### src/rtl/re_map_out_buf_if.sv
`default_nettype none
// ============================================================================
// re_map_out_buf_if : sample-in / stream-out / frame-stats bundle of the
//                     remapper output buffer.
// Revision 1.0
// ============================================================================
interface re_map_out_buf_if #(
  parameter int M2_W = 15,
  parameter int AW   = 3
);
  logic [M2_W-1:0] m2;
  logic            m2_valid;
  logic            m2_last;
  logic [M2_W-1:0] out_data;
  logic            out_last;
  logic            out_valid;
  logic            out_ready;
  logic [AW:0]     level;
  logic            overflow;
  logic            clr_ovf;
  logic [M2_W-1:0] frm_min;
  logic [M2_W-1:0] frm_max;
  logic            frm_done;

  // master: remap stage plus consumer side; slave: the buffer itself
  modport master (
    output m2, m2_valid, m2_last, out_ready, clr_ovf,
    input  out_data, out_last, out_valid, level, overflow,
           frm_min, frm_max, frm_done
  );

  modport slave (
    input  m2, m2_valid, m2_last, out_ready, clr_ovf,
    output out_data, out_last, out_valid, level, overflow,
           frm_min, frm_max, frm_done
  );
endinterface
`default_nettype wire

### src/rtl/re_map_out_buf.sv
`default_nettype none
// ============================================================================
// re_map_out_buf : FIFO buffer for remapped m2 samples with sticky overflow
//                  and per-frame unsigned min/max statistics.
// Revision 1.0
// ============================================================================
module re_map_out_buf #(
  parameter int M2_W  = 15,
  parameter int DEPTH = 8,
  parameter int AW    = 3   // log2(DEPTH); pointers wrap naturally at DEPTH
) (
  input  wire logic        clk,
  input  wire logic        rst,
  re_map_out_buf_if.slave  bus
);

  localparam logic [AW:0]     LVL_FULL = (AW+1)'(DEPTH);
  localparam logic [M2_W-1:0] ALL_ONES = '1;

  // Storage carries {last, sample}; contents are intentionally not reset.
  logic [M2_W:0]   mem_q [DEPTH];

  logic [AW-1:0]   wr_ptr_q, wr_ptr_d;
  logic [AW-1:0]   rd_ptr_q, rd_ptr_d;
  logic [AW:0]     level_q, level_d;
  logic            overflow_q, overflow_d;
  logic            frm_done_q, frm_done_d;
  logic [M2_W-1:0] frm_min_q, frm_min_d;
  logic [M2_W-1:0] frm_max_q, frm_max_d;
  logic [M2_W-1:0] run_min_q, run_min_d;
  logic [M2_W-1:0] run_max_q, run_max_d;

  logic            full;
  logic            wr;
  logic            rd;
  logic            close;
  logic [M2_W-1:0] acc_min;
  logic [M2_W-1:0] acc_max;
  logic [M2_W:0]   head;

  always_comb begin
    // Fullness comes from the registered level only, so a same-cycle read
    // never makes room for a write.
    full  = (level_q == LVL_FULL);
    wr    = bus.m2_valid & ~full;
    rd    = (level_q != '0) & bus.out_ready;
    close = bus.m2_valid & bus.m2_last;

    wr_ptr_d = wr ? wr_ptr_q + 1'b1 : wr_ptr_q;
    rd_ptr_d = rd ? rd_ptr_q + 1'b1 : rd_ptr_q;

    level_d = level_q;
    case ({wr, rd})
      2'b10:   level_d = level_q + 1'b1;
      2'b01:   level_d = level_q - 1'b1;
      default: level_d = level_q;
    endcase

    overflow_d = (bus.m2_valid & full) | (overflow_q & ~bus.clr_ovf);

    // Only accepted samples contribute, including the one closing a frame.
    acc_min = (wr && (bus.m2 < run_min_q)) ? bus.m2 : run_min_q;
    acc_max = (wr && (bus.m2 > run_max_q)) ? bus.m2 : run_max_q;

    frm_done_d = 1'b0;
    frm_min_d  = frm_min_q;
    frm_max_d  = frm_max_q;
    run_min_d  = acc_min;
    run_max_d  = acc_max;
    if (close) begin
      frm_done_d = 1'b1;
      frm_min_d  = acc_min;
      frm_max_d  = acc_max;
      run_min_d  = ALL_ONES;
      run_max_d  = '0;
    end
  end

  always_ff @(posedge clk or posedge rst) begin
    if (rst) begin
      wr_ptr_q   <= '0;
      rd_ptr_q   <= '0;
      level_q    <= '0;
      overflow_q <= 1'b0;
      frm_done_q <= 1'b0;
      frm_min_q  <= '0;
      frm_max_q  <= '0;
      run_min_q  <= ALL_ONES;
      run_max_q  <= '0;
    end else begin
      wr_ptr_q   <= wr_ptr_d;
      rd_ptr_q   <= rd_ptr_d;
      level_q    <= level_d;
      overflow_q <= overflow_d;
      frm_done_q <= frm_done_d;
      frm_min_q  <= frm_min_d;
      frm_max_q  <= frm_max_d;
      run_min_q  <= run_min_d;
      run_max_q  <= run_max_d;
    end
  end

  always_ff @(posedge clk) begin
    if (wr) begin
      mem_q[wr_ptr_q] <= {bus.m2_last, bus.m2};
    end
  end

  // Head is masked while empty so stale storage never leaks out.
  assign head          = mem_q[rd_ptr_q];
  assign bus.out_valid = (level_q != '0);
  assign bus.out_data  = bus.out_valid ? head[M2_W-1:0] : '0;
  assign bus.out_last  = bus.out_valid ? head[M2_W]     : 1'b0;
  assign bus.level     = level_q;
  assign bus.overflow  = overflow_q;
  assign bus.frm_done  = frm_done_q;
  assign bus.frm_min   = frm_min_q;
  assign bus.frm_max   = frm_max_q;

endmodule
`default_nettype wire

### src/flat_wrapper.sv
// flat-port wrapper written by rule: the top's interface ports become plain ports
module re_map_out_buf_flat 
#(
  parameter int M2_W  = 15,
  parameter int DEPTH = 8,
  parameter int AW    = 3                                                   
)
  (clk, rst, bus_m2, bus_m2_valid, bus_m2_last, bus_out_ready, bus_clr_ovf, bus_out_data, bus_out_last, bus_out_valid, bus_level, bus_overflow, bus_frm_min, bus_frm_max, bus_frm_done);
  re_map_out_buf_if #(.M2_W(M2_W), .AW(AW)) bus_i ();
  input  wire logic clk;
  input  wire logic rst;
  input wire logic [$bits(bus_i.m2)-1:0] bus_m2;
  input wire logic [$bits(bus_i.m2_valid)-1:0] bus_m2_valid;
  input wire logic [$bits(bus_i.m2_last)-1:0] bus_m2_last;
  input wire logic [$bits(bus_i.out_ready)-1:0] bus_out_ready;
  input wire logic [$bits(bus_i.clr_ovf)-1:0] bus_clr_ovf;
  output wire logic [$bits(bus_i.out_data)-1:0] bus_out_data;
  output wire logic [$bits(bus_i.out_last)-1:0] bus_out_last;
  output wire logic [$bits(bus_i.out_valid)-1:0] bus_out_valid;
  output wire logic [$bits(bus_i.level)-1:0] bus_level;
  output wire logic [$bits(bus_i.overflow)-1:0] bus_overflow;
  output wire logic [$bits(bus_i.frm_min)-1:0] bus_frm_min;
  output wire logic [$bits(bus_i.frm_max)-1:0] bus_frm_max;
  output wire logic [$bits(bus_i.frm_done)-1:0] bus_frm_done;
  assign bus_i.m2 = bus_m2;
  assign bus_i.m2_valid = bus_m2_valid;
  assign bus_i.m2_last = bus_m2_last;
  assign bus_i.out_ready = bus_out_ready;
  assign bus_i.clr_ovf = bus_clr_ovf;
  assign bus_out_data = bus_i.out_data;
  assign bus_out_last = bus_i.out_last;
  assign bus_out_valid = bus_i.out_valid;
  assign bus_level = bus_i.level;
  assign bus_overflow = bus_i.overflow;
  assign bus_frm_min = bus_i.frm_min;
  assign bus_frm_max = bus_i.frm_max;
  assign bus_frm_done = bus_i.frm_done;
  re_map_out_buf #(.M2_W(M2_W), .DEPTH(DEPTH), .AW(AW)) u_core (.clk(clk), .rst(rst), .bus(bus_i));
endmodule
### config.mk
export PLATFORM = asap7
export DESIGN_NAME = re_map_out_buf_flat
export DESIGN_NICKNAME = d
export VERILOG_FILES = /design/src/rtl/re_map_out_buf_if.sv /design/src/rtl/re_map_out_buf.sv /design/src/flat_wrapper.sv
export SDC_FILE = /design/constraint.sdc
export NUM_CORES = 1
export LEC_CHECK = 0
export ABC_AREA = 1
export BUFFER_PORTS_ARGS = -buffer_cell BUFx2_ASAP7_75t_R
export CAP_MARGIN = 10
export CORE_MARGIN = 1
export CORE_UTILIZATION = 55
export CORNER = WC
export CTS_CLUSTER_DIAMETER = 50
export DETAILED_ROUTE_END_ITERATION = 12
export GPL_ROUTABILITY_DRIVEN = 1
export PLACE_DENSITY_LB_ADDON = 0.08
export SYNTH_ARGS = -nofsm -noshare
export SYNTH_HDL_FRONTEND = slang
export SYNTH_SLANG_ARGS = --single-unit
### constraint.sdc
# times in ps, capacitances in fF
create_clock -name clk -period 653 [get_ports clk]
set_input_delay 97.95 -clock clk [delete_from_list [all_inputs] [get_ports clk]]
set_output_delay 97.95 -clock clk [all_outputs]
set_load 0.5 [all_outputs]
==> flow_summary.ini, run 1 <==
[final_layout]
syn_to_final_growth_pct = 8.53
final_cell_mix = 292 x AO21x1, 207 x NOR2x1, 128 x DFFHQNx1
nFillCells = 1540
layout.cells.most_common = AO21x1
finalNetCount = 1282
seq_area_um2 = 64.6
n_antenna_cell = 0
layout-drive-gt1-share_pct = 17.3
multi_input_area_um2 = 76.4
design_area_um2 = 164
post-route-util_pct = 60.4

[sta]
finalCritPeriodShare_pct = 95.6
worst_slack_ps = 28.5
final.min_clock_period_ps = 624
drv_slew = 0
finalSetupViolCount = 0
finalHoldViolations = 0
fmax_ghz = 1.60
rsz0062_at_grt = no
maxSlewHeadroom_pct = 17.6
fin_tns_setup_ps = 0
tightestPinTransition_ps = 264
finClkSkew_ps = 9.26

[setup_path]
worstPathArrival_ps = 527
rr_worst_depth = 9
cpMostUsedCell = AO21x1
cp_num_buf_inv = 2
r2r-start = u_core.run_max_q[14]
cp_slowest_stage_delay_ps = 115
cp.depth = 6
critPathCaptureType = output port
reg2reg_to = u_core.bus.frm_max[2]
worst_setup_path_start_kind = flop
crit_family = compound AO/OA/AOI/OAI gates
path_cells = BUFx3 -> AO21x1 -> AO21x1 -> AO21x1 -> AOI21x1 -> BUFx2
rrSetupSlack_ps = 94
cp_max_fo = 48
slowest_stage = DFFASRHQNx1
cp.required_ps = 555
worstSetupPathType = flop to output port

[global_route]
grt_pass1_vias = 9118
grt_pass1_wl_um = 4540
grt_max_degree = 66
overflow = 0
track_usage_pct = 10.2

[power_and_ir_drop]
p_leak_nw = 1600
p_sw_share_pct = 35.0
p_switching_w = 0.000527
vdd_drop_max_uv = 4860
power_frac_seq_pct = 40.1
power_density_nw_per_um2 = 9150
combPwrFrac_pct = 45.9
p_int_w = 0.000976
clkPwrFrac_pct = 14.0

[floorplan]
rows = 61
die-area_um2 = 346
die_x_um = 18.6
start_util_pct = 55.7
coreArea_um2 = 272
pin_count = 74
die_h_um = 18.6

[placement]
gp_congestion = 0.535
dpl_cell_area_um2 = 159
portBuffers = 73
dpl.hpwl_um = 1840
place_ws_ps = 50.7

[detailed_routing]
vias_per_cell = 7.05
wirelength_um = 2870
wl_m3_um = 1420
drcViolationCount = 0
dr.pass1.iters = 2
ant_nets = 0
wire_per_inst_um = 2.06
dr_total_vias = 9840
wl_m4_um = 215
wl_m2_um = 1180
drt_iter0_drc = 220
dr.max_layer_used = M5

[clock_tree]
cts_sinks = 200
h-tree-depth = 4
root_buffer = BUFx4
clk_latency_ps = 129
clk_pin_slew_ps = 29
clockBufferDepth = 2
cts_buffers = 17
tritoncts = built

[yosys]
ys_ff_latch = 200
synth_area_leaders = DFFHQNx1 25%, DFFASRHQNx1 18%, AO21x1 17%, NOR2x1 12%, NAND2x1 5.0%
syn_area_um2 = 152
yosysUniqueCellTypes = 31
synth_top_area_share_pct = 24.6
synth_top_cell_by_area = DFFHQNx1
syn_area_per_cell_um2 = 0.131
ys_warn_count = 1
syn_inst = 1156
ys_seq_area_share_pct = 42.6

[job]
cap_violations = 0

[run_status]
status = finished, final reports clean

[min_path]
hp-class = input pin to asynchronous set/reset pin
sequential cells by signal, indices dropped and copies added (netlist names):
name,count
u_core.bus.frm_done,1
u_core.mem_q,128
u_core.bus.frm_max,15
u_core.run_min_q,15
u_core.bus.frm_min,15
u_core.rd_ptr_q,3
u_core.run_max_q,15
u_core.bus.overflow,1
u_core.wr_ptr_q,3
u_core.bus.level,4
timing repair:
action	in CTS	in global routing
hold buffers	1	0
setup buffers	0	4
gates resized for setup	0	1
endpoints found under the setup margin	0	15
hold endpoints to repair	1	0
power by group through the flow:
stage | logic [W] | registers (W) | clock network (W)
after global routing | 0.000732 | 0.000612 | 0.000221
after global placement | 0.000684 | 0.000615 | 0
final | 0.000691 | 0.000604 | 0.000211
after CTS | 0.000691 | 0.000606 | 0.000213
after detailed placement | 0.000688 | 0.000615 | 0
after floorplan | 0.000593 | 0.000601 | 0
area by class of cell:
class / count / share of cell area (%)
clock buffer: 20 / 2.31
clock inverter: 12 / 0.833
inverter: 84 / 2.30
multi-input combinational: 783 / 46.4
sequential: 200 / 39.3
tap: 122 / 2.16
tie: 72 / 1.92
timing repair buffer: 103 / 4.74
cell usage after synthesis:
cell,n
OAI21x1,25
BUFx6f,2
NOR2x1,207
AOI22x1,3
NAND3x1,16
XNOR2x2,14
OR2x2,4
AND3x1,7
BUFx3,9
XNOR2x1,4
BUFx4f,2
BUFx2,74
AO21x1,292
NOR2x2,2
OA22x2,1
INVx1,84
BUFx5,1
OAI22x1,1
NAND2x2,1
AO32x1,1
XOR2x2,24
AND2x2,13
DFFHQNx1,128
NAND2x1,86
AOI21x1,59
NAND3x2,1
OA211x2,1
DFFASRHQNx1,72
OA21x2,18
MAJx2,3
TIEHIx1,1
metrics by stage:
step           std cells  hold slack, ps  power (W)
2_1_floorplan       1227             100    0.00119
3_3_place_gp        1359            98.7    0.00130
3_5_place_dp        1359             100    0.00130
4_1_cts             1392            11.2    0.00151
5_1_grt             1396            8.68    0.00156
6_report            1396            10.8    0.00151
how the worst max path moves through the flow:
stage	from	end	slack, ps
after floorplan	rst	u_core.run_min_q[0]	76
after global placement	bus_m2[1]	u_core.bus.frm_min[14]	58
after detailed placement	bus_m2[1]	u_core.run_min_q[4]	51
after CTS	u_core.bus.level[0]	bus_out_data[5]	3
after global routing	u_core.rd_ptr_q[0]	bus_out_data[12]	4
final	u_core.rd_ptr_q[0]	bus_out_data[12]	29
kinds of logic (layout without fill, tap and decap cells):
logic type      after synthesis  count (layout)  share of synthesized area, %
compound gates              401             401                          25.2
xor+xnor                     42              42                          4.48
flops                       200             200                          42.6
fa+ha+maj                     3               3                         0.260
simple gates                337             337                          20.5
buf+inv                     172             219                          6.93
other cells                   1              72                        0.0289
routing by layer:
metal,track usage [%],up-vias
M1,-,3874
M2,24.8,5469
M5,2.11,0
M4,2.11,59
M6,0,0
M3,21.0,438
M7,0,-
(Power assumes the default switching activity.)
==> run 2, diff against run 1 <==
--- a/config.mk
+++ b/config.mk
@@ -14,7 +14,9 @@
 export CTS_CLUSTER_DIAMETER = 50
 export DETAILED_ROUTE_END_ITERATION = 12
 export GPL_ROUTABILITY_DRIVEN = 1
+export GPL_TIMING_DRIVEN = 0
 export PLACE_DENSITY_LB_ADDON = 0.08
+export REMOVE_ABC_BUFFERS = 1
 export SYNTH_ARGS = -nofsm -noshare
 export SYNTH_HDL_FRONTEND = slang
 export SYNTH_SLANG_ARGS = --single-unit
==> constraint.sdc (replaced) <==
# times in ps, capacitances in fF
create_clock -name clk -period 653 [get_ports clk]
set_input_delay 130.6 -clock clk [delete_from_list [all_inputs] [get_ports clk]]
set_output_delay 130.6 -clock clk [all_outputs]
set_load 0.5 [all_outputs]
==> run 2 against run 1 <==
Against the previous run:
- global-route usage down 0.41 points
- clock power up 2%
- critical path depth up 3
- worst hold slack better by 22 ps
- cell area up 5.0%
- worst setup slack worse by 14 ps
- sequential power about the same
- sequential cell count unchanged
- count of clock-buffer cells in the layout down 2
- cell count up 2.1%
- critical path type unchanged
- critical endpoint is now bus_out_data[7]
- clock skew up 2.2 ps
- total power up 3.6%
==> flow_summary.ini, run 2 (synthesis gave the netlist of run 1 again) <==
[run_status]
status = finished, final reports clean

[clock_tree]
tritoncts = built
cts_buffers = 17
cts_sinks = 200
h-tree-depth = 4
clockBufferDepth = 2
clk_latency_ps = 132
clk_pin_slew_ps = 27
root_buffer = BUFx4

[power_and_ir_drop]
vdd_drop_max_uv = 5330
clkPwrFrac_pct = 13.8
power_density_nw_per_um2 = 9030
power_frac_seq_pct = 38.8
p_switching_w = 0.000544
p_sw_share_pct = 34.9
p_total_w = 0.00156
combPwrFrac_pct = 47.4
p_leak_nw = 1830
p_int_w = 0.00101

[min_path]
hp-start = bus_clr_ovf
hp-class = input pin to flop

[setup_path]
cp_max_fo = 23
worst_setup_path_start_kind = flop
critPathCaptureType = output port
slowest_stage = DFFASRHQNx1
rrSetupSlack_ps = 31
cp_num_buf_inv = 5
cp.required_ps = 522
worstPathArrival_ps = 507
crit_family = buffers and inverters
worstSetupPathType = flop to output port
path_cells = BUFx6f -> BUFx12f -> INVx8 -> BUFx12f -> AO21x1 -> AO21x1 -> AO21x1 -> AOI21x1 -> BUFx3
r2r-start = u_core.bus.level[1]
cp_slowest_stage_delay_ps = 100
cpMostUsedCell = AO21x1
crit_path_start = u_core.rd_ptr_q[0]

[floorplan]
rows = 61
die_x_um = 18.6
die-area_um2 = 346
pin_count = 74
coreArea_um2 = 272
die_h_um = 18.6
start_util_pct = 55.7

[sta]
maxSlewHeadroom_pct = 7.38
drv_slew = 0
finalCritPeriodShare_pct = 97.7
hold_slack_ps = 32.4
worst_slack_ps = 15.0
finClkSkew_ps = 11.4
tightestPinTransition_ps = 296
finalHoldViolations = 0
rsz0062_at_grt = yes
final.min_clock_period_ps = 638
finalSetupViolCount = 0
fmax_ghz = 1.57

[job]
cap_violations = 0

[final_layout]
syn_to_final_growth_pct = 14.0
final_cell_mix = 292 x AO21x1, 207 x NOR2x1, 128 x DFFHQNx1
n_antenna_cell = 0
largest-register = u_core.mem_q
largest_reg_flops = 128
post-route-util_pct = 63.5
layout.cells.most_common = AO21x1
design_area_um2 = 173
layout-drive-gt1-share_pct = 19.3
finalNetCount = 1311

[detailed_routing]
wl_m3_um = 1410
dr_total_vias = 9806
dr.pass1.iters = 4
vias_per_cell = 6.88
drcViolationCount = 0
wl_m2_um = 1110
wirelength_um = 2760
wire_per_inst_um = 1.93
drt_iter0_drc = 143
wl_m4_um = 182
ant_nets = 0

[global_route]
grt_max_degree = 36
grt_busiest_layer = M2
m2_usage_pct = 22.8
overflow = 0
track_usage_pct = 9.81
grt_pass1_wl_um = 4410
use_m3_pct = 20.8
grt_use_m4_pct = 2.24
grt_pass1_vias = 8963

[placement]
dpl.hpwl_um = 1970
gp_congestion = 0.532
place_ws_ps = -133
dpl_cell_area_um2 = 165
portBuffers = 73
## run 2: cell count changes in the layout (fill, tap and decap cells not counted), sizes merged
cell / before / now
BUF: 123 / 150
INV: 95 / 91
CKINVDC: 1 / 7
## run 2: what timing repair did
item,CTS,global route
pin swaps,0,17
setup buffers,8,4
hold buffers,0,1
endpoints found under the setup margin,46,17
endpoints found under the hold margin,0,1
resized for setup,12,15
## run 2: final timing paths
check	endpoint	depth (start not counted)
setup / recovery	bus_out_data[7]	9
hold / removal	u_core.bus.overflow	3
setup reg to reg	u_core.bus.frm_max[1]	8
hold reg to reg	u_core.bus.overflow	2
max in group asynchronous	u_core.run_min_q[10]	5
min in group asynchronous	u_core.bus.level[1]	3
## run 2: area by class of cell
type                       count  area, µm²
sequential                   200       64.6
clock inverter                14       2.97
tie                           72       3.15
tap                          122       3.56
inverter                      84       4.02
fill                        1456       99.5
timing repair buffer         132       14.5
multi-input combinational    783       76.4
clock buffer                  18       3.48
## run 2: power groups by stage
stage / sequential [W] / combinational (W) / clock [W]
after detailed placement: 0.000622 / 0.000716 / 0
after floorplan: 0.000622 / 0.000553 / 0
final: 0.000605 / 0.000739 / 0.000215
after global routing: 0.000613 / 0.000778 / 0.000226
after global placement: 0.000640 / 0.000666 / 0
after CTS: 0.000606 / 0.000733 / 0.000218
## run 2: stage by stage
stage,setup TNS (ps),std cells
after floorplan,-7593,1139
after global placement,-25735,1334
after detailed placement,-4057,1382
after CTS,0,1421
after global routing,-12.0,1425
final,0,1425
## run 2: tightest hold or removal path, stage by stage
cell and delay, ps:
BUFx2 19, INVx1 8, AO32x1 27
## run 2: routing by layer
layer | up-vias | share of wire (%)
M1 | 3929 | -
M2 | 5443 | 40
M3 | 375 | 51
M4 | 59 | 6.6
M5 | 0 | 1.9
M6 | 0 | 0
M7 | - | 0
==> run 3, diff against run 2 <==
--- a/config.mk
+++ b/config.mk
@@ -5,7 +5,6 @@
 export SDC_FILE = /design/constraint.sdc
 export NUM_CORES = 1
 export LEC_CHECK = 0
-export ABC_AREA = 1
 export BUFFER_PORTS_ARGS = -buffer_cell BUFx2_ASAP7_75t_R
 export CAP_MARGIN = 10
 export CORE_MARGIN = 1
==> run 3 against run 2 <==
Against the previous run:
- the run now ends with negative setup slack unresolved
- wire length up 11%
- area after synthesis up 1.7%
- maximum frequency down 6.8%
- clock power up 16%
- synthesized cell count up 0.78%
- worst hold slack worse by 15 ps
- total power up 4.5%
- via count up 9.5%
- critical path type unchanged
- critical endpoint is now bus_out_data[4]
==> flow_summary.ini, run 3 <==
[global_route]
grt_max_degree = 40
overflow = 0
grt_pass1_vias = 9552
track_usage_pct = 10.6
grt_pass1_wl_um = 4760

[sta]
finalSetupViolCount = 15
rsz0062_at_grt = yes
maxSlewHeadroom_pct = 6.28
finalHoldViolations = 0
tightestPinTransition_ps = 300
final.min_clock_period_ps = 685
worst_slack_ps = -31.9
finClkSkew_ps = 12.2
fmax_ghz = 1.46
finalCritPeriodShare_pct = 105
drv_slew = 0

[yosys]
ys_seq_area_share_pct = 41.9
ys_warn_count = 1
synth_top_area_share_pct = 24.2
yosysUniqueCellTypes = 38
syn_inst = 1165
synth.most_common_cell = AO21x1
ys.flop_type = DFFHQNx1
synth_top_cell_by_area = DFFHQNx1
async_flop_share_pct = 36.0
syn_area_um2 = 154
ys_ff_latch = 200
synth_commonest_cells = 145 x AO21x1, 141 x INVx1, 131 x NOR2x1
syn_area_per_cell_um2 = 0.132
synth_area_leaders = DFFHQNx1 24%, DFFASRHQNx1 18%, AO21x1 8.2%, NOR2x1 7.4%, OA211x2 5.4%

[floorplan]
die_x_um = 18.7
rows = 61
die-area_um2 = 351
start_util_pct = 56.1
coreArea_um2 = 275
die_h_um = 18.7
pin_count = 74

[power_and_ir_drop]
power_density_nw_per_um2 = 9030
p_sw_share_pct = 33.0
p_leak_nw = 1930
p_int_w = 0.00109
power_frac_seq_pct = 37.4
clkPwrFrac_pct = 15.3
combPwrFrac_pct = 47.4
vdd_drop_max_uv = 5980
p_switching_w = 0.000538

[setup_path]
critPathCaptureType = output port
worstSetupPathType = flop to output port
cp_max_fo = 5
cpMostUsedCell = BUFx12f
cp.required_ps = 522
worst_setup_path_start_kind = flop
slowest_stage = DFFASRHQNx1
cp_slowest_stage_delay_ps = 101
path_cells = BUFx6f -> BUFx12f -> BUFx12f -> BUFx12f -> BUFx12f -> BUFx12f -> OA211x2 -> OR3x1 -> AND3x1 -> BUFx3
worstPathArrival_ps = 554

[final_layout]
nFillCells = 1446
syn_to_final_growth_pct = 17.2
stdcell_count = 1447
finalNetCount = 1333
layout.cells.most_common = AO21x1
multi_input_area_um2 = 75.5
layout-drive-gt1-share_pct = 26.5
post-route-util_pct = 65.7
n_antenna_cell = 0
final_cell_mix = 145 x AO21x1, 137 x INVx1, 131 x NOR2x1
seq_area_um2 = 64.6
largest-register = u_core.mem_q
largest_reg_flops = 128

[clock_tree]
tritoncts = built
clk_latency_ps = 131
cts_buffers = 17
clockBufferDepth = 2
h-tree-depth = 4
ctsHoldBuffers = 0
root_buffer = BUFx4
clk_pin_slew_ps = 31
cts_sinks = 200

[detailed_routing]
wl_m2_um = 1210
drcViolationCount = 0
wirelength_um = 3060
ant_nets = 0
dr.pass1.iters = 4
wl_m3_um = 1530
vias_per_cell = 7.42
dr_total_vias = 10700
drt_iter0_drc = 313
wl_m4_um = 269
wire_per_inst_um = 2.11

[placement]
gp_congestion = 0.528
place_inst = 1392
dpl.hpwl_um = 2030
portBuffers = 73

[job]
cap_violations = 0

[min_path]
hp-class = input pin to asynchronous set/reset pin

[run_status]
violations = negative setup slack
status = complete, but fails checks
-- run 3: per-stage QoR --
stage          setup TNS, ps  instance area, µm²  setup WS, ps  total power, W  hold WS (ps)
2_1_floorplan         -17753                 149          -418         0.00115          80.3
3_5_place_dp           -2466                 168         -69.4         0.00132          84.4
5_1_grt                 -657                 181         -55.5         0.00169          10.7
3_3_place_gp          -55429                 158          -626         0.00125          82.9
6_report                -329                 181         -31.9         0.00163          17.6
4_1_cts                 -299                 179         -35.9         0.00162          15.5
-- run 3: worst max-delay path: cells and delay by family, from the launching register on --
family	cells	cell delay (ps)
compound gates	1	47
buf+inv	7	197
flops	1	101
simple gates	2	74
-- run 3: power groups by stage --
stage          combinational, W  sequential, W  clock (W)
6_report               0.000772       0.000609   0.000249
5_1_grt                0.000810       0.000618   0.000260
2_1_floorplan          0.000510       0.000635          0
3_3_place_gp           0.000602       0.000648          0
3_5_place_dp           0.000695       0.000623          0
4_1_cts                0.000759       0.000609   0.000252
-- run 3: layer usage --
layer	vias up	track usage [%]	part of all wire [%]
M2	5958	25.6	39
M6	0	0	0.098
M5	2	2.03	1.7
M4	59	2.22	8.8
M1	4165	-	-
M7	-	0	0
M3	552	21.7	50
-- run 3: path summary, 6_finish.rpt --
path,start,end,slack [ps],cells after the start
setup / recovery,u_core.rd_ptr_q[0],bus_out_data[4],-32,10
hold / removal,rst,u_core.bus.frm_done,18,2
setup reg to reg,u_core.bus.level[0],u_core.run_min_q[2],26,8
hold reg to reg,u_core.bus.frm_max[2],u_core.bus.frm_max[2],84,1
max in group asynchronous,rst,u_core.run_min_q[1],465,4
min in group clk,bus_clr_ovf,u_core.bus.overflow,32,3
-- run 3: kinds of logic after synthesis --
logic type               count (synthesis)  synth area share (%)
AO/OA/AOI/OAI                          323                  24.4
XOR/XNOR                                26                  2.74
adder cells (fa/ha/maj)                  5                 0.426
buffers and inverters                  245                  9.20
flip-flops                             200                  41.9
other                                    1                0.0284
AND/OR/NAND/NOR                        365                  21.3
-- run 3: final cells by class --
cell class	count	area share (%)
inverters	141	3.46
flip-flops and latches	200	35.8
clock inverters	12	1.75
tie cells	72	1.74
repair buffers	160	11.0
multi-input cells	720	41.8
clock buffers	20	2.46
well taps	122	1.97
-- run 3: what timing repair did --
action / in CTS / in global routing
pin swaps: 12 / 14
setup buffers: 10 / 6
endpoints found under the setup margin: 17 / 27
resized for setup: 42 / 11
gates cloned: 5 / 3
